==> src/rtl/dsi_pkg.sv <==
// Shared DSI definitions for the packet assembler and parser: data types,
// long/short classification, header ECC and the parser state encoding.
package dsi_pkg;

    localparam logic [5:0] DT_VSS    = 6'h01;
    localparam logic [5:0] DT_VSE    = 6'h11;
    localparam logic [5:0] DT_HSS    = 6'h21;
    localparam logic [5:0] DT_HSE    = 6'h31;
    localparam logic [5:0] DT_NULL   = 6'h09;
    localparam logic [5:0] DT_BLANK  = 6'h19;
    localparam logic [5:0] DT_RGB888 = 6'h3E;

    typedef enum logic [1:0] {
        S_HDR     = 2'd0,
        S_PAYLOAD = 2'd1,
        S_DROP    = 2'd2
    } state_t;

    function automatic logic is_long_dt(input logic [5:0] dt);
        return (dt[3:0] == 4'h9) || (dt[3:0] == 4'hC) ||
               (dt[3:0] == 4'hD) || (dt[3:0] == 4'hE);
    endfunction

    // Every data column has odd weight, so any double error leaves an even,
    // non-zero syndrome that matches neither a column nor a parity bit.
    function automatic logic [5:0] dsi_ecc24(input logic [23:0] d);
        logic [5:0] p;
        p[0] = d[0]^d[1]^d[2]^d[4]^d[5]^d[7]^d[10]^d[11]^d[13]^d[16]^d[20]^d[21]^d[22]^d[23];
        p[1] = d[0]^d[1]^d[3]^d[4]^d[6]^d[8]^d[10]^d[12]^d[14]^d[17]^d[20]^d[21]^d[22]^d[23];
        p[2] = d[0]^d[2]^d[3]^d[5]^d[6]^d[9]^d[11]^d[12]^d[15]^d[18]^d[20]^d[21]^d[22];
        p[3] = d[1]^d[2]^d[3]^d[7]^d[8]^d[9]^d[13]^d[14]^d[15]^d[19]^d[20]^d[21]^d[23];
        p[4] = d[4]^d[5]^d[6]^d[7]^d[8]^d[9]^d[16]^d[17]^d[18]^d[19]^d[20]^d[22]^d[23];
        p[5] = d[10]^d[11]^d[12]^d[13]^d[14]^d[15]^d[16]^d[17]^d[18]^d[19]^d[21]^d[22]^d[23];
        return p;
    endfunction

endpackage

==> src/rtl/dsi_crc16_4b.sv <==
// Combinational CRC-16/CCITT (reflected 0x8408) step over the low nbytes of a word.
// Only present when DSI_PARSER_CRC_EN is defined.
`ifdef DSI_PARSER_CRC_EN
module dsi_crc16_4b (
    input  logic [15:0] crc_in,
    input  logic [31:0] data,
    input  logic [2:0]  nbytes,
    output logic [15:0] crc_out
);
    logic [15:0] c;

    always_comb begin
        c = crc_in;
        for (int b = 0; b < 4; b++) begin
            if (3'(b) < nbytes) begin
                c = c ^ {8'h00, data[8*b +: 8]};
                for (int i = 0; i < 8; i++) begin
                    c = c[0] ? ((c >> 1) ^ 16'h8408) : (c >> 1);
                end
            end
        end
        crc_out = c;
    end
endmodule
`endif

==> src/rtl/dsi_packet_parser.sv <==
// DSI receive parser: header ECC check/correct, short-packet events, long-packet
// payload to the pixel FIFO. Define DSI_PARSER_CRC_EN to enable the payload CRC check.
module dsi_packet_parser
    import dsi_pkg::*;
#(
    parameter logic [1:0] VC_ID = 2'd0
) (
    input  logic        clk,
    input  logic        rst_n,
    input  logic [31:0] in_data,
    input  logic        in_valid,
    input  logic        in_sop,
    output logic        in_ready,
    output logic [31:0] pix_fifo_data,
    output logic [3:0]  pix_fifo_be,
    output logic        pix_fifo_first,
    output logic        pix_fifo_last,
    output logic        pix_fifo_write,
    input  logic        pix_fifo_full,
    output logic        evt_valid,
    output logic [5:0]  evt_dt,
    output logic [15:0] evt_data,
    output logic        ecc_corrected,
    output logic        ecc_error,
    output logic        crc_error,
    output logic        trunc_error
);
    state_t      state;
    logic [15:0] bytes_left;
    logic [15:0] words_left;
    logic        first_pend;
    logic        wr_en;
    logic        accept;

    logic [23:0] hdr;
    logic [5:0]  syn;
    logic        hit;
    logic        hdr_corr;
    logic        hdr_bad;
    logic [5:0]  hdr_dt;
    logic [15:0] hdr_wc;
    logic        hdr_vc_ok;
    logic        hdr_long;
    logic [2:0]  n;
    logic        last_word;

    assign in_ready  = !(state == S_PAYLOAD && pix_fifo_full);
    assign accept    = in_valid && in_ready;
    assign n         = (bytes_left > 16'd4) ? 3'd4 : bytes_left[2:0];
    assign last_word = (words_left == 16'd1);

    always_comb begin
        hdr      = in_data[23:0];
        syn      = dsi_ecc24(in_data[23:0]) ^ in_data[29:24];
        hit      = 1'b0;
        hdr_corr = 1'b0;
        hdr_bad  = 1'b0;
        if (in_data[31:30] != 2'b00) begin
            hdr_bad = 1'b1;
        end else if (syn != 6'd0) begin
            for (int i = 0; i < 24; i++) begin
                if (syn == dsi_ecc24(24'd1 << i)) begin
                    hdr[i] = ~hdr[i];
                    hit    = 1'b1;
                end
            end
            // A lone parity-bit error leaves the header data intact.
            if ($onehot(syn)) hit = 1'b1;
            hdr_corr = hit;
            hdr_bad  = !hit;
        end
    end

    assign hdr_dt    = hdr[5:0];
    assign hdr_wc    = hdr[23:8];
    assign hdr_vc_ok = (hdr[7:6] == VC_ID);
    assign hdr_long  = is_long_dt(hdr_dt);

    always_ff @(posedge clk or negedge rst_n) begin
        if (!rst_n) begin
            state          <= S_HDR;
            bytes_left     <= '0;
            words_left     <= '0;
            first_pend     <= 1'b0;
            wr_en          <= 1'b0;
            pix_fifo_data  <= '0;
            pix_fifo_be    <= '0;
            pix_fifo_first <= 1'b0;
            pix_fifo_last  <= 1'b0;
            pix_fifo_write <= 1'b0;
            evt_valid      <= 1'b0;
            evt_dt         <= '0;
            evt_data       <= '0;
            ecc_corrected  <= 1'b0;
            ecc_error      <= 1'b0;
            trunc_error    <= 1'b0;
        end else begin
            pix_fifo_write <= 1'b0;
            pix_fifo_first <= 1'b0;
            pix_fifo_last  <= 1'b0;
            evt_valid      <= 1'b0;
            ecc_corrected  <= 1'b0;
            ecc_error      <= 1'b0;
            trunc_error    <= 1'b0;
            if (accept && in_sop) begin
                trunc_error   <= (state == S_PAYLOAD);
                ecc_corrected <= hdr_corr;
                ecc_error     <= hdr_bad;
                if (hdr_bad) begin
                    state <= S_DROP;
                end else if (hdr_long) begin
                    state      <= S_PAYLOAD;
                    bytes_left <= hdr_wc;
                    words_left <= 16'((17'(hdr_wc) + 17'd5) >> 2);
                    first_pend <= 1'b1;
                    wr_en      <= hdr_vc_ok && (hdr_dt != DT_NULL) && (hdr_dt != DT_BLANK);
                end else begin
                    state <= S_HDR;
                    if (hdr_vc_ok) begin
                        evt_valid <= 1'b1;
                        evt_dt    <= hdr_dt;
                        evt_data  <= hdr_wc;
                    end
                end
            end else if (accept && state == S_PAYLOAD) begin
                if (n != 3'd0) begin
                    bytes_left <= bytes_left - 16'(n);
                    first_pend <= 1'b0;
                    if (wr_en) begin
                        pix_fifo_write <= 1'b1;
                        pix_fifo_data  <= in_data;
                        pix_fifo_be    <= 4'((5'd1 << n) - 5'd1);
                        pix_fifo_first <= first_pend;
                        pix_fifo_last  <= (bytes_left <= 16'd4);
                    end
                end
                words_left <= words_left - 16'd1;
                if (last_word) state <= S_HDR;
            end
        end
    end

`ifdef DSI_PARSER_CRC_EN
    logic [15:0] crc;
    logic [15:0] crc_nxt;
    logic [15:0] rx_crc;
    logic [15:0] rx_crc_nxt;
    logic [1:0]  chk_left;
    logic [1:0]  chk_cnt;
    logic        chk_en;

    dsi_crc16_4b u_crc (
        .crc_in (crc),
        .data   (in_data),
        .nbytes (n),
        .crc_out(crc_nxt)
    );

    // Checksum bytes sit right after the payload lanes and may spill into the next word.
    always_comb begin
        rx_crc_nxt = rx_crc;
        chk_cnt    = chk_left;
        for (int k = 0; k < 4; k++) begin
            if (3'(k) >= n && chk_cnt != 2'd0) begin
                if (chk_cnt == 2'd2) rx_crc_nxt[7:0] = in_data[8*k +: 8];
                else                 rx_crc_nxt[15:8] = in_data[8*k +: 8];
                chk_cnt = chk_cnt - 2'd1;
            end
        end
    end

    always_ff @(posedge clk or negedge rst_n) begin
        if (!rst_n) begin
            crc       <= '0;
            rx_crc    <= '0;
            chk_left  <= '0;
            chk_en    <= 1'b0;
            crc_error <= 1'b0;
        end else begin
            crc_error <= 1'b0;
            if (accept && in_sop) begin
                crc      <= 16'hFFFF;
                rx_crc   <= '0;
                chk_left <= 2'd2;
                chk_en   <= hdr_vc_ok;
            end else if (accept && state == S_PAYLOAD) begin
                crc      <= crc_nxt;
                rx_crc   <= rx_crc_nxt;
                chk_left <= chk_cnt;
                if (last_word) crc_error <= chk_en && (crc_nxt != rx_crc_nxt);
            end
        end
    end
`else
    assign crc_error = 1'b0;
`endif

endmodule
==> config.mk <==
export PLATFORM = asap7
export DESIGN_NAME = dsi_packet_parser
export DESIGN_NICKNAME = d
export VERILOG_FILES = /design/src/rtl/dsi_pkg.sv /design/src/rtl/dsi_crc16_4b.sv /design/src/rtl/dsi_packet_parser.sv
export SDC_FILE = /design/constraint.sdc
export NUM_CORES = 1
export LEC_CHECK = 0
export ABC_AREA = 1
export BUFFER_PORTS_ARGS = -buffer_cell BUFx2_ASAP7_75t_R
export CORE_ASPECT_RATIO = 1.1
export CORE_MARGIN = 1
export CORE_UTILIZATION = 35
export CORNER = WC
export CTS_BUF_LIST = BUFx16f_ASAP7_75t_R
export CTS_CLUSTER_SIZE = 14
export DETAILED_ROUTE_END_ITERATION = 10
export PLACE_DENSITY = 0.63
export SLEW_MARGIN = 20
export SYNTH_ARGS = -nofsm -noshare
export SYNTH_HDL_FRONTEND = slang
export SYNTH_SLANG_ARGS = --single-unit
==> constraint.sdc <==
# times in ps, capacitances in fF
create_clock -name clk -period 1147 [get_ports clk]
set_input_delay 0 -clock clk [delete_from_list [all_inputs] [get_ports clk]]
set_output_delay 0 -clock clk [all_outputs]
set_load 2 [all_outputs]
; ---- Yosys cells after proc, flatten, opt, wreduce, memory -nomap -nowiden
; Index checks and enable logic that the tools add are counted.
[word_totals]
register_bits = 101
elab_cells = 284
output_inout_bits = 67
in_bits = 37
mem_bits_ro = 0
memories = 0
latchBits = 0
ramBits = 0
[op_classes]
reduce_logical = 24
mul = 0
n_eq_ne = 35
n_lt_le_gt_ge = 2
n_shift = 1
muxes = 96
bitwise = 101
add_sub_neg = 9
div = 0
[ops]
columns = cell, n
row1 = 16-bit two-way mux, 9
row2 = 1-bit two-way mux, 80
row3 = "6-bit equality test, second input constant", 13
row4 = 1-bit XOR, 73
row5 = 24-bit two-way mux, 2
row6 = "6-bit by 5-bit equality test with 1-bit output, second input constant", 7
row7 = 1-bit NOT, 27
row8 = "6-bit by 4-bit equality test with 1-bit output, second input constant", 3
row9 = "16-bit by 3-bit adder with 17-bit output, second input constant", 1
row10 = "16-bit by 1-bit equality test with 1-bit output, second input constant", 1
row11 = "4-bit equality test, second input constant", 4
row12 = "16-bit by 3-bit greater-than comparator with 1-bit output, second input constant", 1
row13 = "16-bit by 3-bit <= comparator with 1-bit output, second input constant", 1
row14 = "16-bit by 1-bit subtractor with 16-bit output, second input constant", 1
row15 = 16-bit by 3-bit subtractor with 16-bit output, 1
row16 = 4-bit AND reduction, 3
row17 = 2-bit two-way mux, 4
row18 = 2-bit nonzero test, 4
row19 = 1-bit by 1-bit adder with 2-bit output, 3
row20 = "6-bit by 3-bit equality test with 1-bit output, second input constant", 1
row21 = 1-bit logical AND, 6
row22 = "6-bit by 4-bit != test with 1-bit output, second input constant", 1
row23 = "6-bit by 5-bit != test with 1-bit output, second input constant", 1
row24 = 3-bit AND reduction, 2
row25 = 15 further kinds, 19

; ---- Depth between registers and ports, before layout
; Gate-level depths: netlist of the first run.
[depth]
ltp_word = 47
mapped_depth = 22
depth_no_buf = 21

; ---- Worst setup path after synthesis of the first run
; No wires, ideal clock.
[synth_path]
path_kind = input-to-reg
startpoint = input in_data[23]
endpoint = register bytes_left[6]
path_buffers = 2
arrival_ps = 776.3
required_time_ps = 1109.1
setup_ps = 37.9
path_slack_ps = 332.9
stages = 21
cell_sequence = BUFx4f -> XOR2x2 -> XOR2x1 -> NAND2x1 -> AOI21x1 -> INVx2 -> NAND3x1 -> NAND2x1 -> FAx1 -> XOR2x2 -> OAI21x1 -> NAND2x1 -> NOR3x1 -> NAND2x1 -> NOR2x1 -> AOI21x1 -> NAND2x2 -> NAND2x2 -> INVx4 -> BUFx12f -> AOI21x1
[synth_via]
elab_chain_len = 35
elab_cells_between_ends = 87
classes_between = add/sub: 5 / eq/ne: 31 / mux: 39 / bitwise: 6 / reduce/logical: 6
[synth_lines]
columns = item, line
row1 = from (decl), dsi_packet_parser.sv:10  ; input logic [31:0] in_data,
row2 = 1-bit XOR (on tied branches), -
row3 = 6-bit XOR *, dsi_packet_parser.sv:54  ; syn = dsi_ecc24(in_data[23:0]) ^ in_data[29:24];
row4 = 6-bit by 3-bit equality test with 1-bit output, dsi_packet_parser.sv:62  ; if (syn == dsi_ecc24(24'd1 << i)) begin
row5 = 1-bit two-way mux (24 in a row), dsi_packet_parser.sv:62
row6 = 1-bit two-way mux, dsi_packet_parser.sv:68  ; if ($onehot(syn)) hit = 1'b1;
row7 = 1-bit two-way mux, dsi_packet_parser.sv:60  ; end else if (syn != 6'd0) begin
row8 = 1-bit two-way mux, dsi_packet_parser.sv:58  ; if (in_data[31:30] != 2'b00) begin
row9 = 1-bit zero test, dsi_packet_parser.sv:70  ; hdr_bad = !hit;
row10 = 1-bit two-way mux, dsi_packet_parser.sv:60
row11 = 1-bit two-way mux, dsi_packet_parser.sv:58
row12 = 2-bit != test (no line), -
row13 = 4-bit AND reduction (no line), -
row14 = to (signal assigned), dsi_packet_parser.sv:113  ; bytes_left <= hdr_wc;
row15 = to (signal assigned), dsi_packet_parser.sv:127  ; bytes_left <= bytes_left - 16'(n);
row16 = to (decl), dsi_packet_parser.sv:29  ; logic [15:0] bytes_left;
; Every way passes the cells marked *; elsewhere a longest branch is shown, timed or not. The select of a mux whose other input is x is not followed.
; A chain may end at the register's enable or synchronous reset.

; ---- Final worst setup path of the first run
[layout_path]
startpoint = input in_data[21]
endpoint = register words_left[0]
[layout_via]
elab_chain_len = 37
elab_cells_between_ends = 98
classes_between = add/sub: 6 / eq/ne: 31 / mux: 41 / bitwise: 14 / reduce/logical: 6
[layout_lines]
columns = item, line
row1 = 1-bit XOR (on tied branches) (3 in a row), "dsi_pkg.sv:28, dsi_pkg.sv:29, dsi_pkg.sv:33"
row2 = 6-bit XOR *, dsi_packet_parser.sv:54
row3 = 6-bit by 3-bit equality test with 1-bit output, dsi_packet_parser.sv:62
row4 = 1-bit two-way mux (24 in a row), dsi_packet_parser.sv:62
row5 = 1-bit two-way mux, dsi_packet_parser.sv:68
row6 = 1-bit two-way mux, dsi_packet_parser.sv:60
row7 = 1-bit two-way mux, dsi_packet_parser.sv:58
row8 = 1-bit zero test, dsi_packet_parser.sv:70
row9 = 1-bit two-way mux, dsi_packet_parser.sv:60
row10 = 1-bit two-way mux, dsi_packet_parser.sv:58
row11 = 2-bit != test (no line), -
row12 = 3-bit AND reduction (no line), -
row13 = to (signal assigned), dsi_packet_parser.sv:114  ; words_left <= 16'((17'(hdr_wc) + 17'd5) >> 2);
row14 = to (signal assigned), dsi_packet_parser.sv:137  ; words_left <= words_left - 16'd1;
row15 = to (decl), dsi_packet_parser.sv:30  ; logic [15:0] words_left;
; Marked as above.

==> results of run 1 <==
cells in the mapped netlist:
master / number / area, um^2
INVx1: 141 / 6.17
NAND2x1: 112 / 9.80
DFFASRHQNx1: 101 / 38.3
OAI21x1: 94 / 11.0
NOR2x1: 92 / 8.05
XOR2x2: 79 / 12.7
AOI21x1: 56 / 6.53
AND3x1: 52 / 4.55
AO21x1: 50 / 4.37
NAND3x1: 30 / 4.81
AND2x2: 29 / 2.54
BUFx2: 24 / 1.75
OA21x2: 20 / 2.04
XNOR2x2: 16 / 2.57
AND4x1: 13 / 1.33
NOR3x1: 12 / 1.92
NAND2x2: 11 / 1.60
XOR2x1: 11 / 1.92
BUFx6f: 9 / 1.31
OR3x1: 9 / 0.787
INVx2: 7 / 0.408
BUFx3: 4 / 0.350
AO32x1: 3 / 0.350
BUFx4f: 3 / 0.350
INVx4: 3 / 0.262
NOR2x2: 3 / 0.437
OAI22x1: 3 / 0.437
AND5x1: 2 / 0.233
AO22x1: 2 / 0.262
AO31x2: 2 / 0.467
AOI22x1: 2 / 0.292
BUFx12f: 2 / 0.525
OR2x2: 2 / 0.175
AND2x4: 1 / 0.146
AOI211x1: 1 / 0.175
FAx1: 1 / 0.204
OA211x2: 1 / 0.117
TIEHIx1: 1 / 0.0437
TIELOx1: 1 / 0.0437
XNOR2x1: 1 / 0.175
logic make-up after synthesis:
| family | synth area share (%) |
|---|---|
| and+or+nand+nor | 28.1 |
| AOI/OAI and AO/OA | 20.1 |
| buffers and inverters | 8.60 |
| xor gates and xnor gates | 13.4 |
| DFF | 29.6 |
| other | 0.0676 |
| adders and majority gates | 0.158 |
stage by stage:
step	util [%]	hold WS, ps	setup WS, ps
floorplan	-	-28.2	333
global placement	38.9	47.1	171
detailed placement	38.9	47.3	157
CTS	40.3	0.302	211
global route	40.4	6.40	199
finish	40.4	5.67	234
registers in the layout (all words and copies together) (netlist names):
name            cells
pix_fifo_first      1
ecc_error           1
pix_fifo_be         4
pix_fifo_write      1
words_left         16
bytes_left         16
ecc_corrected       1
state               2
pix_fifo_last       1
evt_data           16
pix_fifo_data      32
evt_dt              6
wr_en               1
first_pend          1
evt_valid           1
trunc_error         1
worst reg2reg max path, delay by kind of cell (launching register included):
kind	cells	stage delay, ps
AO/OA/AOI/OAI	1	77
flip-flops	1	113
AND/OR/NAND/NOR	5	288
buffers and inverters	2	174
per-layer routing:
metal  up-vias  share of wire [%]  wire length [um]
M1        3508                  -                 -
M4          47                8.7               261
M2        5232                 40              1200
M7           -                  0                 0
M5           0                1.9                56
M3         456                 49              1470
M6           0                  0                 0
cells in the final DEF (no fill, tap or decap), types with 9 or more instances in the layout:
master / synthesis / layout
XOR2x1: 11 / 11
AND3x1: 52 / 52
AND4x1: 13 / 13
NOR3x1: 12 / 12
OR3x1: 9 / 9
AO21x1: 50 / 50
NAND2x1: 112 / 112
NOR2x1: 92 / 92
XOR2x2: 79 / 79
NAND2x2: 11 / 11
TIEHIx1: 1 / 101
AOI21x1: 56 / 56
AND2x2: 29 / 29
OA21x2: 20 / 20
BUFx16f: 0 / 9
OAI21x1: 94 / 94
INVx2: 7 / 13
DFFASRHQNx1: 101 / 101
BUFx2: 24 / 129
XNOR2x2: 16 / 16
NAND3x1: 30 / 30
INVx1: 141 / 139
worst max path at each step:
stage / from / endpoint / slack (ps) / cells after the start
global placement: in_data[22] / words_left[0]$_DFFE_PN0P_ / 171 / 21
detailed placement: in_data[22] / words_left[0]$_DFFE_PN0P_ / 157 / 21
CTS: in_data[21] / words_left[0]$_DFFE_PN0P_ / 211 / 22
finish: in_data[21] / words_left[0]$_DFFE_PN0P_ / 234 / 24
global route: in_data[8] / words_left[6]$_DFFE_PN0P_ / 199 / 25
floorplan: in_data[23] / bytes_left[6]$_DFFE_PN0P_ / 333 / 21
final cells by class:
type / instances / area [um^2] / area share [%]
multi-input combinational: 710 / 79.9 / 54.0
sequential: 101 / 38.3 / 25.9
timing repair buffer: 139 / 10.6 / 7.18
inverter: 151 / 6.87 / 4.64
tie: 102 / 4.46 / 3.02
tap: 148 / 4.32 / 2.92
clock buffer: 9 / 2.89 / 1.95
clock inverter: 7 / 0.525 / 0.355
report_power, final:
group / internal, mW / switching, mW
clock: 0.0440 / 0.0338
sequential: 0.0960 / 0.0207
combinational: 0.105 / 0.152
total: 0.245 / 0.207
==> out/qor.csv, run 1 <==
metric,value,unit
tns,0,ps
final_cell_area,148,um^2
post-dp-hpwl,2.32,mm
skew,6.35,ps
grt_pass1_wl,4.59,mm
postSynthCellCount,1006,
grt_max_degree,58,
max_slew_margin,26.7,%
diodes,0,
hold_viol_final,0,
reg2reg_to,pix_fifo_be[2]$_DFFE_PN0P_,
htree_levels,3,
rsz0062_at_grt,no,
hold_path.class,in -> reg,
crit_slowest_cell,FAx1,
hold_start,in_data[16],
clk_latency,70,ps
nFillCells,1858,
initial_core_util,35.4,%
tightest_slew,235,ps
total_power,453,uW
layout-drive-gt1-share,27.2,%
track_usage,8.14,%
ys_seq_elements,101,
leakage,1500,nW
clockBufferDepth,2,
grt_util_m2,19.6,%
max_cap_violations,0,
cp.arrival,946,ps
ys_types,40,
numPortBuffers,102,
wire_per_inst,2.19,um
vdd_drop_max,0.00103,V
post-cts-setup-buffers,0,
cp.required,1181,ps
final_max_slew_viol_count,0,
first_pass_iters,4,
max_stage_delay,133,ps
hold_depth,3,
vias,9243,
die_h,22.2,um
cts.clk_slew.worst_paths,19,ps
via_per_inst,6.76,
cts_made_buffers,9,
hold_buffers,24,
fin_crit_sh,79.6,%
gr-total-overflow,0,
yosys_warnings,1,
path_buf_inv,7,
place_congestion,0.579,
use_m4,2.29,%
crit_type,in -> reg,
placed_cells,1323,
crit_chain,"BUFx2, BUFx2, XOR2x2, XOR2x1, NAND2x1, AOI21x1, INVx2, NAND3x1, NAND2x1, FAx1, XOR2x2, OAI21x1, NAND2x1, INVx1, NAND2x1, NOR2x1, NAND2x1, OAI21x1, OAI21x1, BUFx4f, BUFx4f, BUFx3, NOR2x1, AOI21x1",
place_area,142,um^2
fp.dieW,20.3,um
fmax,1.10,GHz
num_io_pins,104,
r2r-start,bytes_left[12]$_DFFE_PN0P_,
grt_pass1_vias,8416,
seq_area_frac_synth,29.6,%
cellPowerDensity,3060,mW/mm^2
root_buffer,BUFx16f,
syn_area_per_cell,0.129,um^2
min_to,pix_fifo_data[16]$_DFFE_PN0P_,
reg2reg_depth,8,
dieArea,451,um^2
crit_family,buffers and inverters,
routed_wl,2.99,mm
regToRegSetupSlack,460,ps
crit_path_max_fanout,8,
period_minus_slack,913,ps
core_area,366,um^2
synthToLayoutAreaGrowth,14.3,%
clock-sinks,101,
finalNonFillerCells,1367,
grt-busiest-layer,M2,
drc,0,
netlist_area,129,um^2
crit_top_cell,NAND2x1,
critPathLaunchType,input pin,
cts_tree,built,
drt_iter0_drc,122,
rows,74,
ant_nets,0,
use_m3,16.3,%
status,"complete, no violations",
worstSetupEndpointType,flop,
setup_viol,0,
fin_nets,1252,
No activity file was read; power rests on OpenSTA's default activity.
==> inputs of run 2 (changes only) <==
clock period = 930 ps   (was 1147 ps; I/O delays follow)
==> run 2 against run 1 <==
  * Die area unchanged
  * Wire length down 0.67%
  * Critical path depth down 2
  * Critical endpoint is now words_left[3]$_DFFE_PN0P_
==> out/qor.csv, run 2 (synthesis results as in run 1) <==
metric,value,unit,change
nFillCells,1868,,+0.54%
tightest_slew,229,ps,-5.97 ps
crit_chain,"BUFx2, BUFx2, XOR2x2, AND2x2, OAI21x1, NAND2x1, NAND2x1, NAND3x1, NAND2x1, FAx1, XOR2x2, OAI21x1, NAND2x1, INVx1, NAND2x1, NOR2x1, NAND2x1, OAI21x1, OAI21x1, BUFx6f, INVx1, OAI21x1",,
grt_pass1_vias,8662,,+2.9%
diodes,0,,unchanged
vias,9236,,-0.076%
clk_latency,69,ps,-2 ps
multi_input_area,79.9,um^2,unchanged
first_pass_iters,4,,unchanged
crit_path_max_fanout,16,,+8
max_cap_violations,0,,unchanged
synthToLayoutAreaGrowth,15.7,%,
layout-drive-gt1-share,27.6,%,+0.47 points
regToRegSetupSlack,271,ps,-190 ps
fmax,1.13,GHz,
fp.dieW,20.3,um,unchanged
crit_slowest_cell,FAx1,,
vdd_drop_max,0.00143,V,+39%
status,"complete, no violations",,
via_per_inst,6.72,,-0.66%
place_congestion,0.601,,+3.8%
worstSetupEndpointType,flop,,
htree_levels,3,,unchanged
die_h,22.2,um,unchanged
reg2reg_depth,11,,+3
final_max_slew_viol_count,0,,unchanged
total_power,567,uW,+25%
place_ws,-6.08,ps,-163 ps
mostFrequentLayoutCell,INVx1,,
cp.arrival,916,ps,-30 ps
clockBufferDepth,2,,unchanged
place_area,143,um^2,+0.74%
wl_m2,1.16,mm,-3.4%
fin_util,40.9,%,+0.50 points
clock-sinks,101,,unchanged
wl_m4,284,um,+8.8%
grt_pass1_wl,4.62,mm,+0.78%
seqCellArea,38.3,um^2,unchanged
dieArea,451,um^2,unchanged
ant_nets,0,,unchanged
leakage,1530,nW,+1.8%
largest_reg_flops,32,,unchanged
track_usage,8.18,%,+0.045 points
setup_viol,0,,unchanged
hold_depth,3,,unchanged
crit_top_cell,NAND2x1,,
grt_max_degree,63,,+8.6%
fin_ws,47.0,ps,-187 ps
rsz0062_at_grt,no,,
core_area,366,um^2,unchanged
wire_per_inst,2.16,um,-1.2%
rows,74,,unchanged
gr-total-overflow,0,,unchanged
r2r-start,state[1]$_DFFE_PN0P_,,
min_to,trunc_error$_DFF_PN0_,,
drc,0,,unchanged
fin_nets,1260,,+0.64%
tns,0,ps,unchanged
cellPowerDensity,3780,mW/mm^2,+24%
route.m3.wl,1.45,mm,-1.0%
hold_ws,0.123,ps,-5.55 ps
skew,5.83,ps,-0.519 ps
post-cts-setup-buffers,0,,unchanged
cp.required,963,ps,-218 ps
reg2reg_to,words_left[3]$_DFFE_PN0P_,,
layout_common_cells,"139 x INVx1, 136 x BUFx2, 112 x NAND2x1",,
placed_cells,1335,,+0.91%
cts_resized,0,,
cts_tree,built,,
initial_core_util,35.4,%,unchanged
num_io_pins,104,,unchanged
numPortBuffers,102,,unchanged
hold_viol_final,0,,unchanged
crit_family,simple AND/OR/NAND/NOR gates,,
cts.clk_slew.worst_paths,20,ps,about the same
drt_iter0_drc,213,,+75%
max_stage_delay,136,ps,+4 ps
critPathLaunchType,input pin,,
post-dp-hpwl,2.35,mm,+1.4%
root_buffer,BUFx16f,,
finalNonFillerCells,1375,,+0.59%
max_slew_margin,28.6,%,+1.9 points
hold_start,in_sop,,
final_cell_area,150,um^2,+1.2%
routed_wl,2.97,mm,-0.67%
path_buf_inv,5,,-2
cts_made_buffers,9,,unchanged
fin_crit_sh,94.9,%,
regMostFlops,pix_fifo_data,,
hold_path.class,in -> reg,,
period_minus_slack,883,ps,
crit_type,in -> reg,,
==> run 2: how the worst max path moves through the flow <==
stage	start	to	slack [ps]	cells after the start
2_1_floorplan	in_data[23]	bytes_left[6]$_DFFE_PN0P_	116	21
3_3_place_gp	in_data[22]	words_left[5]$_DFFE_PN0P_	13	21
3_5_place_dp	in_data[22]	words_left[3]$_DFFE_PN0P_	-6	21
4_1_cts	in_data[8]	words_left[3]$_DFFE_PN0P_	46	22
5_1_grt	in_data[8]	words_left[3]$_DFFE_PN0P_	11	22
6_report	in_data[8]	words_left[3]$_DFFE_PN0P_	47	22
==> run 2: report_power, final <==
group	leakage (nW)	switching, mW	internal (mW)
Clock	77.5	0.0462	0.0565
Sequential	217	0.0253	0.118
Combinational	1240	0.188	0.131
==> run 2: final cells by class <==
class | count | area share (%)
Tie cell | 102 | 2.98
Timing Repair Buffer | 147 | 7.74
Tap cell | 148 | 2.88
Clock inverter | 7 | 0.925
Inverter | 151 | 4.59
Multi-Input combinational cell | 710 | 53.4
Sequential cell | 101 | 25.6
Clock buffer | 9 | 1.93
==> run 2: repair_timing <==
item                                   4_1_cts  5_1_grt
setup endpoints to repair                    0        0
endpoints found under the hold margin       80        7
hold buffers                                20        2
==> run 2: per-layer routing <==
metal	global-route usage [%]	share of wire, %	vias to the layer above
M4	2.10	9.6	60
M5	1.60	2.4	0
M1	-	-	3521
M6	0	0	0
M2	19.5	39	5161
M7	0	0	-
M3	16.6	49	494
==> run 2: worst register-to-register path, stage by stage, from the launching register on <==
cell         delay (ps)
DFFASRHQNx1          85
INVx1                26
NOR2x1               28
NAND2x1              32
AND3x1               55
BUFx5                90
AND2x2               76
OAI21x1              32
OAI21x1              73
BUFx6f               69
INVx1                36
OAI21x1              23
